**src/rtl/freq_div_ratio_updater.sv**
```systemverilog
`default_nettype none
`timescale 1ns/1ps
// ============================================================================
// Module      : freq_div_ratio_updater
// Description : Accepts a new division ratio and hands it to the divider over
//               a 4-phase req/ack handshake with synchronised ack and timeouts.
// Revision    : 1.0 - initial release
// ============================================================================
module freq_div_ratio_updater #(
    parameter int RESET_RATIO = 10,
    parameter int MIN_RATIO   = 2,
    parameter int HOLD_CYC    = 2,
    parameter int TIMEOUT     = 1023
) (
    input  logic       clkin,
    input  logic       rst,
    input  logic [9:0] cfg_ratio,
    input  logic       cfg_valid,
    output logic       cfg_ready,
    output logic [9:0] ratio,
    output logic       ratio_upd_req,
    input  logic       ratio_upd_ack,
    output logic       busy,
    output logic       done,
    output logic       err_range,
    output logic       err_timeout
);

    localparam logic [1:0] c_IDLE    = 2'd0;
    localparam logic [1:0] c_REQ     = 2'd1;
    localparam logic [1:0] c_HOLD    = 2'd2;
    localparam logic [1:0] c_RELEASE = 2'd3;

    localparam logic [9:0] c_CNT_MAX      = 10'h3FF;
    localparam logic [9:0] c_RESET_RATIO  = 10'(RESET_RATIO);
    localparam logic [9:0] c_MIN_RATIO    = 10'(MIN_RATIO);
    // Timeout fires on the edge where the phase has lasted TIMEOUT cycles.
    localparam logic [9:0] c_TIMEOUT_LAST = (TIMEOUT > 1) ? 10'(TIMEOUT - 1) : 10'd0;
    // HOLD is entered one cycle after ack_s rises, so it lasts HOLD_CYC-1 cycles.
    localparam logic [9:0] c_HOLD_LAST    = (HOLD_CYC > 2) ? 10'(HOLD_CYC - 2) : 10'd0;

    logic [1:0] state_q,       state_d;
    logic [9:0] ratio_q,       ratio_d;
    logic       req_q,         req_d;
    logic [9:0] cnt_q,         cnt_d;
    logic [9:0] hold_cnt_q,    hold_cnt_d;
    logic       ack_meta_q,    ack_meta_d;
    logic       ack_s_q,       ack_s_d;
    logic       done_q,        done_d;
    logic       err_range_q,   err_range_d;
    logic       err_timeout_q, err_timeout_d;
    logic [9:0] w_cnt_inc;

    assign w_cnt_inc = (cnt_q == c_CNT_MAX) ? cnt_q : cnt_q + 10'd1;

    always_comb begin
        state_d       = state_q;
        ratio_d       = ratio_q;
        req_d         = req_q;
        cnt_d         = cnt_q;
        hold_cnt_d    = hold_cnt_q;
        ack_meta_d    = ratio_upd_ack;
        ack_s_d       = ack_meta_q;
        done_d        = 1'b0;
        err_range_d   = 1'b0;
        err_timeout_d = 1'b0;

        case (state_q)
            c_IDLE: begin
                cnt_d = 10'd0;
                if (cfg_valid) begin
                    if (cfg_ratio >= c_MIN_RATIO) begin
                        ratio_d = cfg_ratio;
                        req_d   = 1'b1;
                        state_d = c_REQ;
                    end else begin
                        err_range_d = 1'b1;
                    end
                end
            end
            c_REQ: begin
                if (ack_s_q) begin
                    state_d    = c_HOLD;
                    cnt_d      = 10'd0;
                    hold_cnt_d = 10'd0;
                end else if (cnt_q == c_TIMEOUT_LAST) begin
                    req_d         = 1'b0;
                    err_timeout_d = 1'b1;
                    state_d       = c_RELEASE;
                    cnt_d         = 10'd0;
                end else begin
                    cnt_d = w_cnt_inc;
                end
            end
            c_HOLD: begin
                if (hold_cnt_q == c_HOLD_LAST) begin
                    req_d   = 1'b0;
                    state_d = c_RELEASE;
                    cnt_d   = 10'd0;
                end else begin
                    hold_cnt_d = hold_cnt_q + 10'd1;
                end
            end
            c_RELEASE: begin
                // A stuck-high ack re-arms the timeout rather than reissuing req.
                if (!ack_s_q) begin
                    done_d  = 1'b1;
                    state_d = c_IDLE;
                    cnt_d   = 10'd0;
                end else if (cnt_q == c_TIMEOUT_LAST) begin
                    err_timeout_d = 1'b1;
                    cnt_d         = 10'd0;
                end else begin
                    cnt_d = w_cnt_inc;
                end
            end
            default: begin
                state_d = c_IDLE;
                req_d   = 1'b0;
                cnt_d   = 10'd0;
            end
        endcase
    end

    always_ff @(posedge clkin) begin
        if (rst) begin
            state_q       <= c_IDLE;
            ratio_q       <= c_RESET_RATIO;
            req_q         <= 1'b0;
            cnt_q         <= 10'd0;
            hold_cnt_q    <= 10'd0;
            ack_meta_q    <= 1'b0;
            ack_s_q       <= 1'b0;
            done_q        <= 1'b0;
            err_range_q   <= 1'b0;
            err_timeout_q <= 1'b0;
        end else begin
            state_q       <= state_d;
            ratio_q       <= ratio_d;
            req_q         <= req_d;
            cnt_q         <= cnt_d;
            hold_cnt_q    <= hold_cnt_d;
            ack_meta_q    <= ack_meta_d;
            ack_s_q       <= ack_s_d;
            done_q        <= done_d;
            err_range_q   <= err_range_d;
            err_timeout_q <= err_timeout_d;
        end
    end

    assign cfg_ready     = (state_q == c_IDLE);
    assign busy          = (state_q != c_IDLE);
    assign ratio         = ratio_q;
    assign ratio_upd_req = req_q;
    assign done          = done_q;
    assign err_range     = err_range_q;
    assign err_timeout   = err_timeout_q;

endmodule
`default_nettype wire

```
**config.mk**
```make
export PLATFORM = asap7
export DESIGN_NAME = freq_div_ratio_updater
export DESIGN_NICKNAME = d
export VERILOG_FILES = /design/src/rtl/freq_div_ratio_updater.sv
export SDC_FILE = /design/constraint.sdc
export NUM_CORES = 1
export LEC_CHECK = 0
export BUFFER_PORTS_ARGS = -buffer_cell BUFx3_ASAP7_75t_R
export CORE_ASPECT_RATIO = 0.6
export CORE_UTILIZATION = 50
export CORNER = BC
export DETAILED_ROUTE_END_ITERATION = 10
export GPL_TIMING_DRIVEN = 1
export PLACE_DENSITY = 0.73
export REMOVE_ABC_BUFFERS = 1
export SLEW_MARGIN = 15
export SYNTH_ARGS = -nofsm -noshare
export SYNTH_HDL_FRONTEND = slang
export SYNTH_SLANG_ARGS = --single-unit
```
**constraint.sdc**
```tcl
# times in ps, capacitances in fF
create_clock -name clkin -period 250 [get_ports clkin]
set_input_delay 50 -clock clkin [delete_from_list [all_inputs] [get_ports clkin]]
set_output_delay 50 -clock clkin [all_outputs]
set_load 5 [all_outputs]
```
==> reports/metrics.csv, run 1 <==
metric,value,unit
wire_per_inst,1.673,um
yosys_warnings,1,
boundaryPins,30,
root_buffer,BUFx2,
cpMostUsedCell,BUFx3,
cp_data_required_time,200,ps
finalCritPeriodShare,87.28,%
critPathLaunchType,flop,
finish.utilization,61.34,%
cts_max_level,2,
cts_tree,done,
path_delay_family,buffers and inverters,
period_needed,218.2,ps
num_vias,1954,
route.m3.wl,187,um
skew,3.260,ps
wirelength,475,um
worstPathMaxFanout,9,
finalHoldViolations,0,
grt_pass1_vias,1836,
synth_xor_xnor_area_share,3.548,%
fin_ws,31.79,ps
drt-m2-wl,223,um
std_cell_rows,20,
die_y,7.704,um
finish.net_count,257,
clkTransAtPathRegs,28,ps
worst_setup_path_end_kind,output port,
ant_nets,0,
fmax,4.583,GHz
via_per_inst,6.880,
cts_num_sinks,38,
mostFrequentLayoutCells,"DFFHQNx1, BUFx3, INVx1",
numCtsBuffers,5,
fin_tns_setup,0,ps
path_buf_inv,3,
diodes,0,
syn_area,27.12,um^2
hpwl,364.8,um
cts_buffer_depth,2,
maxSlewHeadroom,78.67,%
yosysUniqueCellTypes,27,
synthAdderAreaFrac,0,%
status,finished clean,
irDropWorstVdd,0.003938,V
dr.pass1.iters,5,
final_max_slew_viol_count,0,
grt_overflow,0,
synth_compound_area_share,23.23,%
io_buffers,29,
grt.total_usage,6.975,%
cp_slowest_cell,DFFHQNx1,
hold_class,primary input to flop,
path_class,flop to output port,
holdBufCountCts,0,
yosys_register_bits,38,
cts_resized,0,
gp_congestion,0.5307,
wl_m4,44,um
dpl_worst_slack,37.39,ps
die_w,11.51,um
seq_area_frac_synth,40.86,%
grt_max_degree,15,
clk_latency,39,ps
area_delta_synth_final,15.43,%
dieArea,88.65,um^2
synth_comb_area_leader,simple AND/OR/NAND/NOR gates,
postCtsSetupBuffers,0,
start_util,53.14,%
setup_violations,0,
final_common_cell,DFFHQNx1,
synth-simple-area-share,25.48,%
drive_above_1_share,41.39,%
leakage,0.02031,uW
cp_cell_sequence,"BUFx3, NAND2x1, INVx1, BUFx3",
rsz0062_at_grt,no,
cp.arrival,168,ps
worst_slew_pin_slew,68.24,ps
holdWs,18.34,ps
syn_inst,210,
drt_iter0_drc,54,
syn_avg_cell_area,0.1291,um^2
drc_errors,0,
cap_viol_max_count,0,
core_area,51.03,um^2
power.density,13860,nW/um^2
grt_pass1_wl,800,um
slowest_delay,53,ps
[cell usage after synthesis, drive strengths merged]
master   n  area [um^2]
DFFHQN  38        11.08
INV     29        1.283
AND2    16        1.458
OA211   15        1.750
AO21    14        1.225
OAI21   12        1.400
OR3     11       0.9623
OR2     10       0.8748
OR4      9       0.9477
AND3     8       0.6998
BUF      8       0.5832
OA21     7       0.7144
NAND2    6       0.5249
NOR2     5       0.4374
XOR2     5       0.8019
AND4     4       0.4082
NAND3    3       0.4811
AO221    2       0.2916
AO32     2       0.2333
AOI21    2       0.2333
AO211    1       0.2333
OA31     1       0.2187
OR5      1       0.1166
XNOR2    1       0.1604
[layer usage]
| metal | track usage [%] | vias to the layer above | share of wire [%] |
|---|---|---|---|
| M7 | 0 | - | 0 |
| M6 | 0 | 0 | 0 |
| M5 | 2.590 | 0 | 4.2 |
| M4 | 2.893 | 33 | 9.3 |
| M3 | 10.77 | 103 | 39 |
| M2 | 18.26 | 1028 | 47 |
| M1 | - | 790 | - |
[cell families (layout without fill, tap and decap cells)]
group	count (synthesis)	count (layout)
flops	38	38
xor+xnor	6	6
buf+inv	37	71
compound gates	56	56
simple gates	73	73
[sequential cells by signal (all words and copies together), names as in the netlist]
name	flops
err_timeout	1
state_q	2
ratio	10
err_range	1
done	1
cnt_q	10
ack_s_q	1
hold_cnt_q	10
ack_meta_q	1
ratio_upd_req	1
[cell type report]
| class | count | area (um^2) |
|---|---|---|
| fill | 263 | 19.73 |
| timing repair buffer | 34 | 2.974 |
| clock inverter | 2 | 0.1458 |
| multi-input combinational | 135 | 14.17 |
| inverter | 29 | 1.283 |
| clock buffer | 6 | 0.4811 |
| tap | 40 | 1.166 |
| sequential | 38 | 11.08 |
[stage by stage]
| stage | power (uW) | cell area [um^2] | std cells |
|---|---|---|---|
| global placement | 322.6 | 30.68 | 276 |
| global route | 444.7 | 31.30 | 284 |
| floorplan | 297.8 | 26.54 | 202 |
| finish | 434.0 | 31.30 | 284 |
| CTS | 434.8 | 31.30 | 284 |
| detailed placement | 322.3 | 30.68 | 276 |
[power by group]
part / switching [uW] / leakage [uW] / internal, uW
Combinational: 37.7 / 0.0138 / 34.6
Clock: 79.4 / 0.000402 / 41.2
Sequential: 3.97 / 0.00615 / 237
Total: 121 / 0.0203 / 313
[worst reg2reg max path, delay by kind of cell, from the launching register on]
| family | cells | stage delay [ps] |
|---|---|---|
| flip-flops | 1 | 47 |
| AND/OR/NAND/NOR | 3 | 105 |
| AO/OA/AOI/OAI | 2 | 57 |
[path summary, 6_finish.rpt]
| check | depth (start not counted) | startpoint | endpoint | slack, ps |
|---|---|---|---|---|
| setup / recovery | 4 | state_q[0] | cfg_ready | 32 |
| hold / removal | 2 | ratio_upd_ack | ack_meta_q | 18 |
| setup reg to reg | 5 | cnt_q[5] | cnt_q[7] | 40 |
| hold reg to reg | 1 | ack_meta_q | ack_s_q | 35 |
Power figures use the tool's default switching activity.
==> run 2, diff against run 1 <==
--- a/config.mk
+++ b/config.mk
@@ -6,12 +6,14 @@
 export NUM_CORES = 1
 export LEC_CHECK = 0
 export BUFFER_PORTS_ARGS = -buffer_cell BUFx3_ASAP7_75t_R
+export CELL_PAD_IN_SITES_DETAIL_PLACEMENT = 0
+export CELL_PAD_IN_SITES_GLOBAL_PLACEMENT = 1
 export CORE_ASPECT_RATIO = 0.6
-export CORE_UTILIZATION = 50
+export CORE_UTILIZATION = 45
 export CORNER = BC
 export DETAILED_ROUTE_END_ITERATION = 10
 export GPL_TIMING_DRIVEN = 1
-export PLACE_DENSITY = 0.73
+export PLACE_DENSITY_LB_ADDON = 0.1
 export REMOVE_ABC_BUFFERS = 1
 export SLEW_MARGIN = 15
 export SYNTH_ARGS = -nofsm -noshare
==> run 2 against run 1 <==
  * Count of clock-buffer cells in the layout up 2
  * Global-route usage down 0.40 points
  * Combinational power about the same
  * Sequential power about the same
  * Clock skew up 0.73 ps
  * First-iteration DRC count up 33%
  * Utilization down 5.2 points
  * Sequential share of layout area down 0.55 points
  * Clock power up 63%
  * Cell count up 0.35%
  * Critical path depth unchanged
  * Final area up 1.6%
==> reports/metrics.csv, run 2 (same netlist as run 1, synthesis figures left out) <==
metric,value,unit,change
root_buffer,BUFx2,,unchanged
combPwrFrac,14.2,%,was 16.7%
core_area,56.64,um^2,was 51.03 um^2
finalCritPeriodShare,87.94,%,was 87.28%
period_needed,219.9,ps,was 218.2 ps
final_max_slew_viol_count,0,,unchanged
maxSlewHeadroom,78.61,%,was 78.67%
postLayoutCellArea,31.80,um^2,was 31.30 um^2
grt_pass1_wl,843,um,was 800 um
start_util,47.88,%,was 53.14%
hpwl,383.3,um,was 364.8 um
grt_overflow,0,,unchanged
ant_nets,0,,unchanged
cp_data_required_time,200,ps,about the same
hold_class,primary input to flop,,unchanged
cts_num_sinks,38,,unchanged
std_cell_rows,21,,was 20
io_buffers,29,,unchanged
numCtsBuffers,5,,unchanged
irDropWorstVdd,0.006922,V,was 0.003938 V
p_clk_share,38.6,%,was 27.8%
grt_pass1_vias,1904,,"was 1,836"
cp.arrival,170,ps,was 168 ps
cts_tree,done,,unchanged
via_per_inst,7.039,,was 6.880
path_class,flop to output port,,unchanged
gp_congestion,0.5552,,was 0.5307
setup_violations,0,,unchanged
cap_viol_max_count,0,,unchanged
leakage,0.02074,uW,was 0.02031 uW
power.density,16050,nW/um^2,"was 13,860 nW/um^2"
cts_resized,0,,unchanged
wirelength,500,um,was 475 um
worst_slew_pin_slew,68.45,ps,was 68.24 ps
finish.net_count,256,,was 257
final_common_cell,DFFHQNx1,,unchanged
internal_power,388.3,uW,was 312.8 uW
diodes,0,,unchanged
p_sw,122.2,uW,was 121.2 uW
grt.total_usage,6.580,%,was 6.975%
route.m3.wl,215,um,was 187 um
worstPathMaxFanout,8,,was 9
drc_errors,0,,unchanged
fin_tns_setup,0,ps,unchanged
die_y,8.013,um,was 7.704 um
dpl_worst_slack,36.31,ps,was 37.39 ps
mostFrequentLayoutCells,"DFFHQNx1, BUFx3, INVx1",,unchanged
switching_share,23.93,%,was 27.92%
grt_max_degree,15,,unchanged
worst_setup_path_end_kind,output port,,unchanged
drt-m2-wl,224,um,was 223 um
drt_iter0_drc,72,,was 54
postCtsSetupBuffers,0,,unchanged
skew,3.993,ps,was 3.260 ps
num_vias,2006,,"was 1,954"
die_w,12.02,um,was 11.51 um
area_delta_synth_final,17.26,%,was 15.43%
status,finished clean,,unchanged
wl_m4,40,um,was 44 um
rsz0062_at_grt,no,,unchanged
sequentialPowerShare,47.2,%,was 55.5%
clkTransAtPathRegs,28,ps,about the same
fin_ws,30.14,ps,was 31.79 ps
dieArea,96.32,um^2,was 88.65 um^2
wire_per_inst,1.754,um,was 1.673 um
finalHoldViolations,0,,unchanged
dr.pass1.iters,4,,was 5
critPathLaunchType,flop,,unchanged
clk_latency,40,ps,was 39 ps
fmax,4.548,GHz,was 4.583 GHz
cts_max_level,2,,unchanged
holdBufCountCts,0,,unchanged
drive_above_1_share,41.15,%,was 41.39%
dpl_cell_area,30.65,um^2,was 30.68 um^2
cts_buffer_depth,2,,unchanged
boundaryPins,30,,unchanged
[run 2: power by group through the flow]
stage | clock (uW) | sequential (uW) | combinational, uW
floorplan | 0 | 251 | 46.6
global placement | 0 | 250 | 71.5
detailed placement | 0 | 250 | 72.2
CTS | 199 | 241 | 72.5
global route | 206 | 242 | 75.3
finish | 197 | 241 | 72.5
[run 2: path summary, 6_finish.rpt]
path / slack, ps / cells past startpoint / endpoint / from
worst min register to register: 35 / 1 / ack_s_q / ack_meta_q
worst min-delay path: 18 / 2 / ack_meta_q / ratio_upd_ack
worst max register to register: 35 / 5 / hold_cnt_q[3] / hold_cnt_q[0]
worst max-delay path: 30 / 4 / cfg_ready / state_q[0]
[run 2: per-stage QoR]
| stage | hold WS (ps) | utilization [%] | cells | total power (uW) |
|---|---|---|---|---|
| after global routing | 14.38 | 56.14 | 285 | 522.5 |
| after detailed placement | 33.56 | 54.11 | 277 | 322.5 |
| after global placement | 32.86 | 54.11 | 277 | 321.7 |
| final | 17.59 | 56.14 | 285 | 510.5 |
| after floorplan | 32.41 | - | 202 | 297.8 |
| after CTS | 17.04 | 56.14 | 285 | 512.5 |
[run 2: layer usage]
metal	track usage (%)	share of wire, %	up-vias
M7	0	0	-
M6	0	0	0
M5	2.495	3.8	0
M4	2.352	8.0	28
M3	11.24	43	114
M2	16.35	45	1076
M1	-	-	788
[run 2: final cells by class]
class | instances | area [um^2]
timing repair buffer | 33 | 2.887
sequential | 38 | 11.08
inverter | 29 | 1.283
multi-input combinational | 135 | 14.17
tap | 42 | 1.225
clock buffer | 8 | 1.152
fill | 282 | 24.84
[run 2: critical path: stages (launching register included)]
cell and delay (ps):
DFFHQNx1 54, BUFx3 26, NAND2x1 18, INVx1 11, BUFx3 19
==> run 3, diff against run 2 <==
--- a/config.mk
+++ b/config.mk
@@ -11,6 +11,7 @@
 export CORE_ASPECT_RATIO = 0.6
 export CORE_UTILIZATION = 45
 export CORNER = BC
+export CTS_CLUSTER_SIZE = 20
 export DETAILED_ROUTE_END_ITERATION = 10
 export GPL_TIMING_DRIVEN = 1
 export PLACE_DENSITY_LB_ADDON = 0.1
==> constraint.sdc (replaced) <==
# times in ps, capacitances in fF
create_clock -name clkin -period 250 [get_ports clkin]
set_input_delay 25 -clock clkin [delete_from_list [all_inputs] [get_ports clkin]]
set_output_delay 25 -clock clkin [all_outputs]
set_load 5 [all_outputs]
==> run 3 against run 2 <==
  * Clock skew shrank 1.1 ps
  * Count of clock-buffer cells in the layout is the same
  * Cell count grew 1.1%
  * Combinational power grew 0.8%
  * Utilization shrank 0.39 points
  * Wire length shrank 1.8%
  * Sequential cell count is the same
  * Final area shrank 0.69%
==> reports/metrics.csv, run 3 (same netlist as run 1, synthesis figures left out) <==
metric,value,unit,change
r2r_cells,5,,unchanged
reg2reg_slack,39,ps,was 35 ps
worst_slew_pin_slew,61.98,ps,was 68.45 ps
final_common_cell,DFFHQNx1,,unchanged
dieArea,96.32,um^2,unchanged
finalCritPeriodShare,84.45,%,was 87.94%
root_buffer,BUFx2,,unchanged
finalHoldViolations,0,,unchanged
die_y,8.013,um,unchanged
fin_tns_setup,0,ps,unchanged
diodes,0,,unchanged
irDropWorstVdd,0.004246,V,was 0.006922 V
finish.net_count,259,,was 256
final_max_slew_viol_count,0,,unchanged
cp_cell_sequence,"OR5x1, OR4x2, AND2x2, OA21x2, OA211x2",,"was BUFx3, NAND2x1, INVx1, BUFx3"
hold_depth,2,,unchanged
boundaryPins,30,,unchanged
dr.pass1.iters,4,,unchanged
fmax,4.736,GHz,was 4.548 GHz
wire_per_inst,1.705,um,was 1.754 um
cp_data_required_time,289,ps,was 200 ps
wirelength,491,um,was 500 um
status,finished clean,,unchanged
r2r-end,cnt_q[6],,was hold_cnt_q[3]
grt_pass1_wl,804,um,was 843 um
io_buffers,29,,unchanged
cp.arrival,250,ps,was 170 ps
period_needed,211.1,ps,was 219.9 ps
worst_setup_path_end_kind,flop,,was output port
drt_iter0_drc,46,,was 72
cts_buffer_depth,2,,unchanged
grt_max_degree,15,,unchanged
area_delta_synth_final,16.45,%,was 17.26%
num_vias,1937,,"was 2,006"
gp_congestion,0.5582,,was 0.5552
cts_tree,done,,unchanged
finalPower,448.1,uW,was 510.5 uW
postCtsSetupBuffers,0,,unchanged
cts_max_level,2,,unchanged
grt_pass1_vias,1709,,"was 1,904"
ant_nets,0,,unchanged
path_buf_inv,0,,was 3
crit_path_start,cnt_q[2],,was state_q[0]
cp_slowest_cell,DFFHQNx1,,unchanged
r2r_start,cnt_q[2],,was hold_cnt_q[0]
path_delay_family,simple AND/OR/NAND/NOR gates,,was buffers and inverters
mostFrequentLayoutCells,"DFFHQNx1, BUFx3, INVx1",,unchanged
hold_class,primary input to flop,,unchanged
std_cell_rows,21,,unchanged
cap_viol_max_count,0,,unchanged
clk_latency,39,ps,was 40 ps
drc_errors,0,,unchanged
cp_num_cells,5,,was 4
grt.total_usage,6.390,%,was 6.580%
via_per_inst,6.726,,was 7.039
die_w,12.02,um,unchanged
cts_num_sinks,38,,unchanged
hpwl,379.3,um,was 383.3 um
numCtsBuffers,5,,unchanged
maxSlewHeadroom,80.63,%,was 78.61%
skew,2.924,ps,was 3.993 ps
rsz0062_at_grt,no,,unchanged
endpoint,cnt_q[6],,was cfg_ready
setup_violations,0,,unchanged
leakage,0.02036,uW,was 0.02074 uW
grt_overflow,0,,unchanged
slowest_delay,50,ps,was 54 ps
cts_resized,0,,unchanged
critPathLaunchType,flop,,unchanged
path_class,flop to flop,,was flop to output port
clkTransAtPathRegs,26,ps,was 28 ps
power.density,14190,nW/um^2,"was 16,050 nW/um^2"
start_util,47.88,%,unchanged
drive_above_1_share,41.87,%,was 41.15%
core_area,56.64,um^2,unchanged
worstPathMaxFanout,10,,was 8
-- run 3: cell count changes in the layout (fill, tap and decap cells not counted), sizes merged --
cell	delta
BUF	+3
-- run 3: final cells by class --
cell class                 instances  area, um^2
timing repair buffer              36       3.106
clock buffer                       8      0.7144
sequential                        38       11.08
inverter                          29       1.283
fill                             297       25.06
tap                               42       1.225
multi-input combinational        135       14.17
-- run 3: what timing repair did --
item                                   4_1_cts  5_1_grt
hold buffers                                 2        1
setup endpoints to repair                    0        0
endpoints found under the hold margin        3        1
-- run 3: per-stage QoR --
stage / instance area [um^2] / utilization [%] / cells / setup WS [ps] / hold WS (ps)
CTS: 31.51 / 55.62 / 287 / 41.51 / 1.727
finish: 31.58 / 55.75 / 288 / 38.87 / 3.685
floorplan: 26.54 / - / 202 / 45.88 / 20.21
global placement: 30.65 / 54.11 / 277 / 40.04 / 33.06
global route: 31.58 / 55.75 / 288 / 34.80 / 0.2126
detailed placement: 30.65 / 54.11 / 277 / 37.21 / 34.17
-- run 3: how the worst min path moves through the flow --
stage / startpoint / endpoint / slack (ps)
global route: cfg_ratio[2] / ratio[2] / 0.2
CTS: cfg_ratio[0] / ratio[0] / 2
detailed placement: ack_meta_q / ack_s_q / 34
global placement: ack_meta_q / ack_s_q / 33
floorplan: rst / ack_s_q / 20
finish: cfg_ratio[9] / ratio[9] / 4
-- run 3: power breakdown --
group | internal, uW | total (uW) | switching, uW | leakage, uW
registers | 237 | 241 | 4.09 | 0.00615
clock network | 55.8 | 134 | 78.1 | 0.000478
logic | 35.4 | 73.1 | 37.7 | 0.0137
total | 328 | 448 | 120 | 0.0204
-- run 3: layer usage --
| layer | track usage [%] | wire length, um | share of wire, % | vias to the layer above |
|---|---|---|---|---|
| M7 | 0 | 0 | 0 | - |
| M6 | 0 | 0 | 0 | 0 |
| M5 | 3.097 | 25 | 5.1 | 0 |
| M4 | 2.474 | 40 | 8.1 | 29 |
| M3 | 10.09 | 198 | 40 | 101 |
| M2 | 16.07 | 226 | 46 | 1013 |
| M1 | - | - | - | 794 |
